### src/rtl/hazard_forward_scoreboard_if.sv
// ID-stage hazard/bypass bundle: read ports, stage result buses, HI/LO,
// and the long-latency issue/complete handshakes.
interface hazard_forward_scoreboard_if #(
    parameter int NUM_RD  = 2,
    parameter int NUM_STG = 2,
    parameter int DATA_W  = 32
);
    logic [NUM_RD-1:0]              id_use;
    logic [NUM_RD-1:0][4:0]         id_addr;
    logic [NUM_RD-1:0][DATA_W-1:0]  rf_data;
    logic [NUM_RD-1:0][4:0]         rd_addr;
    logic [NUM_RD-1:0][DATA_W-1:0]  rd_latest;

    logic                           id_use_hi;
    logic                           id_use_lo;
    logic [DATA_W-1:0]              hilo_latest;

    logic [NUM_STG-1:0]             stg_wen;
    logic [NUM_STG-1:0]             stg_clean;
    logic [NUM_STG-1:0][4:0]        stg_waddr;
    logic [NUM_STG-1:0][DATA_W-1:0] stg_wdata;
    logic [NUM_STG-1:0]             stg_hi_we;
    logic [NUM_STG-1:0]             stg_lo_we;
    logic [NUM_STG-1:0][DATA_W-1:0] stg_hi;
    logic [NUM_STG-1:0][DATA_W-1:0] stg_lo;
    logic [DATA_W-1:0]              wb_hi;
    logic [DATA_W-1:0]              wb_lo;

    logic                           iss_valid;
    logic                           iss_gpr;
    logic [4:0]                     iss_addr;
    logic                           iss_ready;
    logic                           cmp_valid;
    logic                           cmp_gpr;
    logic [4:0]                     cmp_addr;
    logic                           flush;
    logic [3:0]                     pend_cnt;
    logic                           id_unlock;

    modport master (
        output id_use, id_addr, rf_data, id_use_hi, id_use_lo,
               stg_wen, stg_clean, stg_waddr, stg_wdata,
               stg_hi_we, stg_lo_we, stg_hi, stg_lo, wb_hi, wb_lo,
               iss_valid, iss_gpr, iss_addr, cmp_valid, cmp_gpr, cmp_addr, flush,
        input  rd_addr, rd_latest, hilo_latest, iss_ready, pend_cnt, id_unlock
    );

    modport slave (
        input  id_use, id_addr, rf_data, id_use_hi, id_use_lo,
               stg_wen, stg_clean, stg_waddr, stg_wdata,
               stg_hi_we, stg_lo_we, stg_hi, stg_lo, wb_hi, wb_lo,
               iss_valid, iss_gpr, iss_addr, cmp_valid, cmp_gpr, cmp_addr, flush,
        output rd_addr, rd_latest, hilo_latest, iss_ready, pend_cnt, id_unlock
    );
endinterface

### src/rtl/hazard_forward_scoreboard.sv
// ID-stage bypass network for N read ports over S result stages, plus a
// scoreboard that holds off consumers of outstanding long-latency writes.

// One read port: youngest-stage-wins bypass and per-port stall decision.
module hazard_fwd_port #(
    parameter int NUM_STG = 2,
    parameter int DATA_W  = 32
) (
    input  logic                           use_src,
    input  logic [4:0]                     addr,
    input  logic [DATA_W-1:0]              rf_data,
    input  logic [NUM_STG-1:0]             stg_wen,
    input  logic [NUM_STG-1:0]             stg_clean,
    input  logic [NUM_STG-1:0][4:0]        stg_waddr,
    input  logic [NUM_STG-1:0][DATA_W-1:0] stg_wdata,
    input  logic [31:0]                    busy,
    output logic [DATA_W-1:0]              latest,
    output logic                           stall
);
    logic hit;
    logic hit_clean;

    always_comb begin
        hit       = 1'b0;
        hit_clean = 1'b1;
        latest    = rf_data;
        // Walk oldest to youngest so the youngest hit overrides.
        for (int s = NUM_STG - 1; s >= 0; s--) begin
            if (stg_wen[s] && stg_waddr[s] == addr) begin
                hit       = 1'b1;
                hit_clean = stg_clean[s];
                latest    = stg_wdata[s];
            end
        end
        if (addr == 5'd0) latest = '0;
        stall = use_src && (addr != 5'd0) && ((hit && !hit_clean) || busy[addr]);
    end
endmodule

module hazard_forward_scoreboard #(
    parameter int NUM_RD   = 2,
    parameter int NUM_STG  = 2,
    parameter int DATA_W   = 32,
    parameter int MAX_PEND = 4
) (
    input  logic                         clk,
    input  logic                         rst,
    hazard_forward_scoreboard_if.slave   bus
);
    localparam logic [3:0] MAX_C = 4'(MAX_PEND);

    typedef struct packed {
        logic       valid;
        logic       gpr;
        logic [4:0] addr;
    } ll_req_t;

    ll_req_t iss, cmp;
    assign iss = '{valid: bus.iss_valid, gpr: bus.iss_gpr, addr: bus.iss_addr};
    assign cmp = '{valid: bus.cmp_valid, gpr: bus.cmp_gpr, addr: bus.cmp_addr};

    // Scoreboard state; bit 0 of busy is tied low since r0 is never a target.
    logic [31:0] busy_q, busy_d;
    logic        hilo_q, hilo_d;
    logic [3:0]  cnt_q, cnt_d;

    // ---------------- GPR forwarding ----------------
    logic [NUM_RD-1:0] port_stall;

    assign bus.rd_addr = bus.id_addr;

    for (genvar p = 0; p < NUM_RD; p++) begin : g_port
        hazard_fwd_port #(.NUM_STG(NUM_STG), .DATA_W(DATA_W)) u_port (
            .use_src   (bus.id_use[p]),
            .addr      (bus.id_addr[p]),
            .rf_data   (bus.rf_data[p]),
            .stg_wen   (bus.stg_wen),
            .stg_clean (bus.stg_clean),
            .stg_waddr (bus.stg_waddr),
            .stg_wdata (bus.stg_wdata),
            .busy      (busy_q),
            .latest    (bus.rd_latest[p]),
            .stall     (port_stall[p])
        );
    end

    // ---------------- HI/LO forwarding ----------------
    logic hilo_stall;

    always_comb begin
        bus.hilo_latest = '0;
        if (bus.id_use_hi && !bus.id_use_lo) begin
            bus.hilo_latest = bus.wb_hi;
            for (int s = NUM_STG - 1; s >= 0; s--)
                if (bus.stg_hi_we[s]) bus.hilo_latest = bus.stg_hi[s];
        end else if (bus.id_use_lo && !bus.id_use_hi) begin
            bus.hilo_latest = bus.wb_lo;
            for (int s = NUM_STG - 1; s >= 0; s--)
                if (bus.stg_lo_we[s]) bus.hilo_latest = bus.stg_lo[s];
        end
    end

    assign hilo_stall    = (bus.id_use_hi || bus.id_use_lo) && hilo_q;
    assign bus.id_unlock = ~(|port_stall || hilo_stall);

    // ---------------- scoreboard ----------------
    logic cmp_hit, iss_tgt_busy, same_tgt, iss_acc;

    assign cmp_hit      = cmp.valid && (cmp.gpr ? busy_q[cmp.addr] : hilo_q);
    assign iss_tgt_busy = iss.gpr ? busy_q[iss.addr] : hilo_q;
    // A completion retiring the very target being issued lets the reissue
    // through: clear-then-set leaves it busy with the count unchanged.
    assign same_tgt     = cmp_hit && (cmp.gpr == iss.gpr) &&
                          (!iss.gpr || cmp.addr == iss.addr);

    assign bus.iss_ready = (cnt_q != MAX_C) &&
                           !(iss_tgt_busy && !same_tgt) &&
                           !(iss.gpr && iss.addr == 5'd0);
    assign iss_acc       = iss.valid && bus.iss_ready;
    assign bus.pend_cnt  = cnt_q;

    always_comb begin
        busy_d = busy_q;
        hilo_d = hilo_q;
        cnt_d  = cnt_q;
        if (cmp_hit) begin
            if (cmp.gpr) busy_d[cmp.addr] = 1'b0;
            else         hilo_d = 1'b0;
        end
        if (iss_acc) begin
            if (iss.gpr) busy_d[iss.addr] = 1'b1;
            else         hilo_d = 1'b1;
        end
        case ({iss_acc, cmp_hit})
            2'b10:   if (cnt_q < MAX_C)  cnt_d = cnt_q + 4'd1;
            2'b01:   if (cnt_q != 4'd0)  cnt_d = cnt_q - 4'd1;
            default: cnt_d = cnt_q;
        endcase
        busy_d[0] = 1'b0;
    end

    always_ff @(posedge clk) begin
        if (rst || bus.flush) begin
            busy_q <= '0;
            hilo_q <= 1'b0;
            cnt_q  <= '0;
        end else begin
            busy_q <= busy_d;
            hilo_q <= hilo_d;
            cnt_q  <= cnt_d;
        end
    end
endmodule

### src/flat_wrapper.sv
// flat-port wrapper written by rule: the top's interface ports become plain ports
module hazard_forward_scoreboard_flat 
#(
    parameter int NUM_RD   = 2,
    parameter int NUM_STG  = 2,
    parameter int DATA_W   = 32,
    parameter int MAX_PEND = 4
)
  (clk, rst, bus_id_use, bus_id_addr, bus_rf_data, bus_id_use_hi, bus_id_use_lo, bus_stg_wen, bus_stg_clean, bus_stg_waddr, bus_stg_wdata, bus_stg_hi_we, bus_stg_lo_we, bus_stg_hi, bus_stg_lo, bus_wb_hi, bus_wb_lo, bus_iss_valid, bus_iss_gpr, bus_iss_addr, bus_cmp_valid, bus_cmp_gpr, bus_cmp_addr, bus_flush, bus_rd_addr, bus_rd_latest, bus_hilo_latest, bus_iss_ready, bus_pend_cnt, bus_id_unlock);
  hazard_forward_scoreboard_if #(.NUM_RD(NUM_RD), .NUM_STG(NUM_STG), .DATA_W(DATA_W)) bus_i ();
  input  logic clk;
  input  logic rst;
  input wire logic [$bits(bus_i.id_use)-1:0] bus_id_use;
  input wire logic [$bits(bus_i.id_addr)-1:0] bus_id_addr;
  input wire logic [$bits(bus_i.rf_data)-1:0] bus_rf_data;
  input wire logic [$bits(bus_i.id_use_hi)-1:0] bus_id_use_hi;
  input wire logic [$bits(bus_i.id_use_lo)-1:0] bus_id_use_lo;
  input wire logic [$bits(bus_i.stg_wen)-1:0] bus_stg_wen;
  input wire logic [$bits(bus_i.stg_clean)-1:0] bus_stg_clean;
  input wire logic [$bits(bus_i.stg_waddr)-1:0] bus_stg_waddr;
  input wire logic [$bits(bus_i.stg_wdata)-1:0] bus_stg_wdata;
  input wire logic [$bits(bus_i.stg_hi_we)-1:0] bus_stg_hi_we;
  input wire logic [$bits(bus_i.stg_lo_we)-1:0] bus_stg_lo_we;
  input wire logic [$bits(bus_i.stg_hi)-1:0] bus_stg_hi;
  input wire logic [$bits(bus_i.stg_lo)-1:0] bus_stg_lo;
  input wire logic [$bits(bus_i.wb_hi)-1:0] bus_wb_hi;
  input wire logic [$bits(bus_i.wb_lo)-1:0] bus_wb_lo;
  input wire logic [$bits(bus_i.iss_valid)-1:0] bus_iss_valid;
  input wire logic [$bits(bus_i.iss_gpr)-1:0] bus_iss_gpr;
  input wire logic [$bits(bus_i.iss_addr)-1:0] bus_iss_addr;
  input wire logic [$bits(bus_i.cmp_valid)-1:0] bus_cmp_valid;
  input wire logic [$bits(bus_i.cmp_gpr)-1:0] bus_cmp_gpr;
  input wire logic [$bits(bus_i.cmp_addr)-1:0] bus_cmp_addr;
  input wire logic [$bits(bus_i.flush)-1:0] bus_flush;
  output wire logic [$bits(bus_i.rd_addr)-1:0] bus_rd_addr;
  output wire logic [$bits(bus_i.rd_latest)-1:0] bus_rd_latest;
  output wire logic [$bits(bus_i.hilo_latest)-1:0] bus_hilo_latest;
  output wire logic [$bits(bus_i.iss_ready)-1:0] bus_iss_ready;
  output wire logic [$bits(bus_i.pend_cnt)-1:0] bus_pend_cnt;
  output wire logic [$bits(bus_i.id_unlock)-1:0] bus_id_unlock;
  assign bus_i.id_use = bus_id_use;
  assign bus_i.id_addr = bus_id_addr;
  assign bus_i.rf_data = bus_rf_data;
  assign bus_i.id_use_hi = bus_id_use_hi;
  assign bus_i.id_use_lo = bus_id_use_lo;
  assign bus_i.stg_wen = bus_stg_wen;
  assign bus_i.stg_clean = bus_stg_clean;
  assign bus_i.stg_waddr = bus_stg_waddr;
  assign bus_i.stg_wdata = bus_stg_wdata;
  assign bus_i.stg_hi_we = bus_stg_hi_we;
  assign bus_i.stg_lo_we = bus_stg_lo_we;
  assign bus_i.stg_hi = bus_stg_hi;
  assign bus_i.stg_lo = bus_stg_lo;
  assign bus_i.wb_hi = bus_wb_hi;
  assign bus_i.wb_lo = bus_wb_lo;
  assign bus_i.iss_valid = bus_iss_valid;
  assign bus_i.iss_gpr = bus_iss_gpr;
  assign bus_i.iss_addr = bus_iss_addr;
  assign bus_i.cmp_valid = bus_cmp_valid;
  assign bus_i.cmp_gpr = bus_cmp_gpr;
  assign bus_i.cmp_addr = bus_cmp_addr;
  assign bus_i.flush = bus_flush;
  assign bus_rd_addr = bus_i.rd_addr;
  assign bus_rd_latest = bus_i.rd_latest;
  assign bus_hilo_latest = bus_i.hilo_latest;
  assign bus_iss_ready = bus_i.iss_ready;
  assign bus_pend_cnt = bus_i.pend_cnt;
  assign bus_id_unlock = bus_i.id_unlock;
  hazard_forward_scoreboard #(.NUM_RD(NUM_RD), .NUM_STG(NUM_STG), .DATA_W(DATA_W), .MAX_PEND(MAX_PEND)) u_core (.clk(clk), .rst(rst), .bus(bus_i));
endmodule
### config.mk
export PLATFORM = asap7
export DESIGN_NAME = hazard_forward_scoreboard_flat
export DESIGN_NICKNAME = d
export VERILOG_FILES = /design/src/rtl/hazard_forward_scoreboard_if.sv /design/src/rtl/hazard_forward_scoreboard.sv /design/src/flat_wrapper.sv
export SDC_FILE = /design/constraint.sdc
export NUM_CORES = 1
export LEC_CHECK = 0
export BUFFER_PORTS_ARGS = -buffer_cell BUFx2_ASAP7_75t_R
export CAP_MARGIN = 20
export CORE_MARGIN = 1.5
export CORE_UTILIZATION = 44
export CORNER = TC
export CTS_CLUSTER_SIZE = 25
export DETAILED_ROUTE_END_ITERATION = 8
export PLACE_DENSITY = 0.88
export SYNTH_ARGS = -nofsm -noshare
export SYNTH_HDL_FRONTEND = slang
export SYNTH_SLANG_ARGS = --single-unit
### constraint.sdc
# times in ps, capacitances in fF
create_clock -name clk -period 350 [get_ports clk]
set_input_delay 17.5 -clock clk [delete_from_list [all_inputs] [get_ports clk]]
set_output_delay 17.5 -clock clk [all_outputs]
set_load 5 [all_outputs]
# Word-level counts from Yosys, hierarchy flattened
# Cells that the tools add are included.
# op_classes
bitwise_logic	4
n_reduce_logical	46
order_cmp	7
eq_ne	11
n_addsub	2
muxes	45
# op_table
operator	n
32-bit two-way mux	16
32-bit bitwise AND	1
32-bit NOT	1
32-bit OR	1
5-bit equality test	5
5-bit by 6-bit less-than comparator with 1-bit output, second input constant	4
1-bit logical AND	23
1-bit binary-select mux with 5-bit select	4
1-bit two-way mux	20
5-bit zero test	3
1-bit demux with 5-bit select	2
5-bit by 1-bit >= comparator with 1-bit output, second input constant	2
5-bit nonzero test	2
1-bit zero test	8
4-bit two-way mux	2
4-bit one-hot mux with 2 select lines	1
1-bit logical OR	6
4-bit by 1-bit adder with 4-bit output, second input constant	1
4-bit by 3-bit less-than comparator with 1-bit output, second input constant	1
2-bit by 1-bit inequality test with 1-bit output, second input constant	2
4-bit by 3-bit inequality test with 1-bit output, second input constant	1
4-bit nonzero test	1
4-bit by 1-bit subtractor with 4-bit output, second input constant	1
3-bit AND reduction	1
other kinds (6)	6
# word_totals
register_bits	37
inputBits	369

# Longest topological paths before layout
# depth
depth_word	15
mapped_depth	14
mapped_depth_nobuf	11

# Cells and area by module
# Synthesis repeated with hierarchy kept, for this count alone.
# unflattened
hier_cells	1228
hier_area_um2	119.600
# by_module_without_submodules
module	area_each_um2	n_inst	cells_each
hazard_forward_scoreboard	74.139	1	756
hazard_fwd_port	22.730	2	236

# Worst setup path after synthesis
# Ideal clock, no wire load.
# synth_timing
path_type	register to register
from	register u_core.busy_q[18]
to	register u_core.cnt_q[2], in the netlist u_core.bus.pend_cnt[2]
arrival_time_ps	378.0
n_path_buf	2
path_slack_ps	-48.8
path_stages_with_launch	14
cell_sequence	DFFHQNx1 > BUFx2 > NOR2x1 > AO21x1 > AO32x1 > OR5x1 > OA22x2 > AO21x2 > BUFx6f > AND2x2 > FAx1 > AND3x1 > AOI22x1 > OAI21x1
# synth_between
elab_chain_len	15
elab_cells_between_ends	22
# synth_rtl
item	line	text
from (decl)	hazard_forward_scoreboard.sv:63	logic [31:0] busy_q, busy_d;
from (signal assigned)	hazard_forward_scoreboard.sv:148	busy_q <= busy_d;
1-bit binary-select mux with 5-bit select	hazard_forward_scoreboard.sv:109	assign cmp_hit = cmp.valid && (cmp.gpr ? busy_q[cmp.addr] : hilo_q);
1-bit two-way mux (not written as such)	hazard_forward_scoreboard.sv:109	
1-bit two-way mux	hazard_forward_scoreboard.sv:109	
1-bit logical AND	hazard_forward_scoreboard.sv:109	
1-bit logical AND (2 in a row)	hazard_forward_scoreboard.sv:113	assign same_tgt = cmp_hit && (cmp.gpr == iss.gpr) &&
1-bit zero test	hazard_forward_scoreboard.sv:117	!(iss_tgt_busy && !same_tgt) &&
1-bit logical AND	hazard_forward_scoreboard.sv:117	
1-bit zero test	hazard_forward_scoreboard.sv:117	
1-bit logical AND	hazard_forward_scoreboard.sv:116	assign bus.iss_ready = (cnt_q != MAX_C) &&
1-bit logical AND	hazard_forward_scoreboard.sv:117	
1-bit logical AND	hazard_forward_scoreboard.sv:119	assign iss_acc = iss.valid && bus.iss_ready;
2-bit by 1-bit equality test with 1-bit output / 2-bit equality test (equally long branches)	hazard_forward_scoreboard.sv:134	case ({iss_acc, cmp_hit})
2-bit by 1-bit inequality test with 1-bit output (no source line) / 2-bit nonzero test (equally long branches)	-	
3-bit AND reduction (no source line)	-	
to (signal assigned)	hazard_forward_scoreboard.sv:150	cnt_q <= cnt_d;
to (decl)	hazard_forward_scoreboard.sv:65	logic [3:0] cnt_q, cnt_d;
# Parallel ways exist; a longest one is shown, timed or not. The select of a mux whose other input is x is not followed.
# A chain may end at the register's enable or synchronous reset.

# Worst setup path after layout
# layout_timing
from	register u_core.busy_q[7]
to	output bus_id_unlock
# layout_between
elab_chain_len	7
elab_cells_between_ends	11
# layout_rtl
item	line	text
1-bit binary-select mux with 5-bit select	hazard_forward_scoreboard.sv:36	stall = use_src && (addr != 5'd0) && ((hit && !hit_clean) || busy[addr]);
1-bit two-way mux (not written as such)	hazard_forward_scoreboard.sv:36	
1-bit logical OR	hazard_forward_scoreboard.sv:36	
1-bit logical AND	hazard_forward_scoreboard.sv:36	
2-bit OR reduction (*)	hazard_forward_scoreboard.sv:104	assign bus.id_unlock = ~(|port_stall || hilo_stall);
1-bit logical OR (*)	hazard_forward_scoreboard.sv:104	
1-bit NOT (*)	hazard_forward_scoreboard.sv:104	
to (decl)	flat_wrapper.sv:40	output wire logic [$bits(bus_i.id_unlock)-1:0] bus_id_unlock;
# Mark *: on every way between the ends. The rest lies on a longest branch, timed or not. The select of a mux whose other input is x is not followed.

==> flow_summary_export.csv <==
group,metric,value,unit
critical_path,reg2reg_depth,12,
placement,io_buffers,480,
critical_path,worstSetupStartpointType,"register",
yosys,synth.area.top_cells,"OA211x2, AO21x1, NAND2x1",
critical_path,crit_fanout,3,
timing,setup_tns,-790,ps
status,outcome,"complete, but fails checks",
yosys,syn_area_per_cell,0.0973,µm²
timing,layout_setup_ws,-62.8,ps
cells_and_area,instances_no_fill,1852,
yosys,yosysTopAreaCell,"OA211x2",
routing,routed-wl-m4,868,µm
cells_and_area,insertedDiodeCount,0,
yosys,yosysUniqueCellTypes,40,
cells_and_area,fillers,1306,
placement,pre_cts_slack,-30.0,ps
clocking,cts-htree-levels,2,
timing,max_freq,2420,MHz
floorplanning,die_h,19.3,µm
timing,rsz0062_at_grt,"true",
routing,vias,13900,
power_and_ir_drop,pwr_density_cell,3980,nW/µm²
routing,dr.pass1.iters,4,
clocking,clk_pin_slew_worst_paths,23,ps
routing,drc_errors,0,
clocking,clockBufferDepth,2,
yosys,yosysWarnings,1,
placement,finalWeightedCongestion,0.626,
floorplanning,dieWidth,19.3,µm
routing,wl_m2,1350,µm
status,violations,"negative setup slack",
critical_path,reg2reg_from,"u_core.busy_q[3]",
critical_path,end_kind,"output pin",
timing,finalCritPeriodShare,1.18,
yosys,netlist.area_leader.share,0.123,
clocking,cts_tree,"done",
timing,slew_viol_final,0,
critical_path,cp.arrival,395,ps
floorplanning,start_util,0.445,
cells_and_area,multiInputGateArea,93.3,µm²
yosys,syn_inst,1209,
min_path,min_path_cells,4,
routing,wl_m3,2090,µm
grt,grt_use_total,0.144,
timing,final-hold-violation-count,0,
routing,ant_nets,0,
timing,setup_violations,36,
grt,grt_pass1_vias,12700,
grt,grt_pass1_wl,6860,µm
flow_run,maxCapViolations,0,
placement,dp.cells,1837,
routing,viasPerCell,7.52,
critical_path,crit_start,"u_core.busy_q[7]",
cells_and_area,layout-drive-gt1-share,0.596,
cells_and_area,regArea,10.5,µm²
clocking,cts.sink_count,36,
yosys,yosysSeqAreaShare,0.0893,
timing,finalCriticalPeriod,413,ps
timing,skew,3.35,ps
floorplanning,core_area,264,µm²
power_and_ir_drop,p_leak,0.158,µW
critical_path,critPathRequiredTime,333,ps
clocking,cts_buffers,5,
yosys,synth_area,118,µm²
floorplanning,fp-row-count,60,
clocking,clkLatencyLatePin,57,ps
placement,place_area,161,µm²
routing,drtIter0Drc,415,
min_path,hp-class,"in -> reg",
routing,routed_wl,4800,µm
cells_and_area,syn_to_final_growth,38.9,%
power_and_ir_drop,ir_worst_vdd,2350,µV
yosys,synth_nets,1579,
clocking,clock-root-buffer,"BUFx4",
cells_and_area,nNetsFinal,2101,
min_path,min_from,"bus_cmp_valid",
grt,grt_max_degree,65,
grt,gr-total-overflow,0,
placement,hpwlAfterDp,4080,µm
timing,slew_headroom,0.450,
yosys,ys_ff_latch,36,
cells_and_area,final_area,163,µm²
timing,worst_pin_slew,176,ps
critical_path,worstSetupPathType,"reg -> out",
floorplanning,die-area,374,µm²
floorplanning,ios,481,
routing,routedWlPerCell,2.59,µm
registers in the layout, indices dropped and copies added (netlist names):
register	flops
u_core.bus.pend_cnt	4
u_core.busy_q	31
u_core.hilo_q	1
critical path, stage by stage, from the launching register on:
cell and delay [ps]:
DFFHQNx1 57, BUFx3 23, BUFx6f 17, NAND2x1 8, OA211x2 37, OR3x1 31
OA211x2 36, OR3x1 30, INVx1 9, OA222x2 32, OA222x2 35, BUFx6f 21
final timing paths:
path | to | slack (ps)
worst max-delay path | bus_id_unlock | -63
worst min-delay path | u_core.hilo_q | 5
worst max register to register | u_core.bus.pend_cnt[2] | -42
worst min register to register | u_core.bus.pend_cnt[3] | 61
cells by family (layout without fill, tap and decap cells):
group / count (synthesis) / count (layout) / share of synthesized area
flops: 36 / 36 / 0.0893
fa+ha+maj: 1 / 1 / 0.00174
buf+inv: 239 / 762 / 0.122
simple gates: 461 / 461 / 0.351
compound gates: 451 / 451 / 0.408
xor+xnor: 21 / 21 / 0.0286
layer usage:
metal / up-vias / share of wire / global-route usage
M7: - / 0 / 0
M6: 0 / 0 / 0
M5: 2 / 0.10 / 0.0747
M4: 383 / 0.18 / 0.0613
M3: 1444 / 0.44 / 0.278
M2: 6903 / 0.28 / 0.295
M1: 5201 / - / -
where the power goes:
group / internal [µW] / switching [µW]
logic: 216 / 212
registers: 122 / 0.838
clock network: 54.8 / 43.8
Yosys cell counts (all sizes together):
master	number
AND2	76
AND3	36
AND4	9
AO21	150
AO22	32
AO221	1
AO31	1
AO32	21
AO33	1
AOI21	13
AOI211	1
AOI22	3
BUF	111
DFFHQN	36
FA	1
INV	128
NAND2	148
NAND3	3
NOR2	84
NOR3	4
OA21	93
OA211	124
OA22	1
OA222	2
OA31	1
OA33	1
OAI21	6
OR2	70
OR3	23
OR4	5
OR5	3
XNOR2	19
XOR2	2
area by class of cell:
class,count,area share
Clock buffer,8,0.00634
Inverter,128,0.0343
Multi-Input combinational cell,934,0.571
Sequential cell,36,0.0643
Tap cell,120,0.0214
Timing Repair Buffer,626,0.303
stage by stage:
step                      hold WS [ps]   util  total power [µW]
after detailed placement          57.1  0.609               548
after global placement            57.6  0.609               543
final                             4.80  0.618               651
after floorplan                   33.0      -               402
after global routing              5.30  0.618               666
after CTS                         4.58  0.617               645
what timing repair did:
| item | 4_1_cts | 5_1_grt |
|---|---|---|
| pin swaps | 33 | 20 |
| setup buffers | 5 | 3 |
| setup endpoints to repair | 32 | 40 |
| gates resized for setup | 14 | 7 |
| hold buffers | 1 | 0 |
| endpoints found under the hold margin | 1 | 0 |
cells in the final DEF (no fill, tap or decap), types with 13 or more instances in the layout:
master / instances
AND2x2: 74
OA211x2: 124
AO21x1: 149
OR3x1: 23
INVx1: 128
NAND2x1: 147
AO22x1: 32
OA21x2: 93
XNOR2x2: 19
NOR2x1: 83
BUFx3: 118
BUFx2: 479
DFFHQNx1: 36
BUFx6f: 28
AND3x1: 35
AOI21x1: 13
AO32x1: 21
OR2x2: 68
Note: power is estimated with default switching activity, not from simulation.
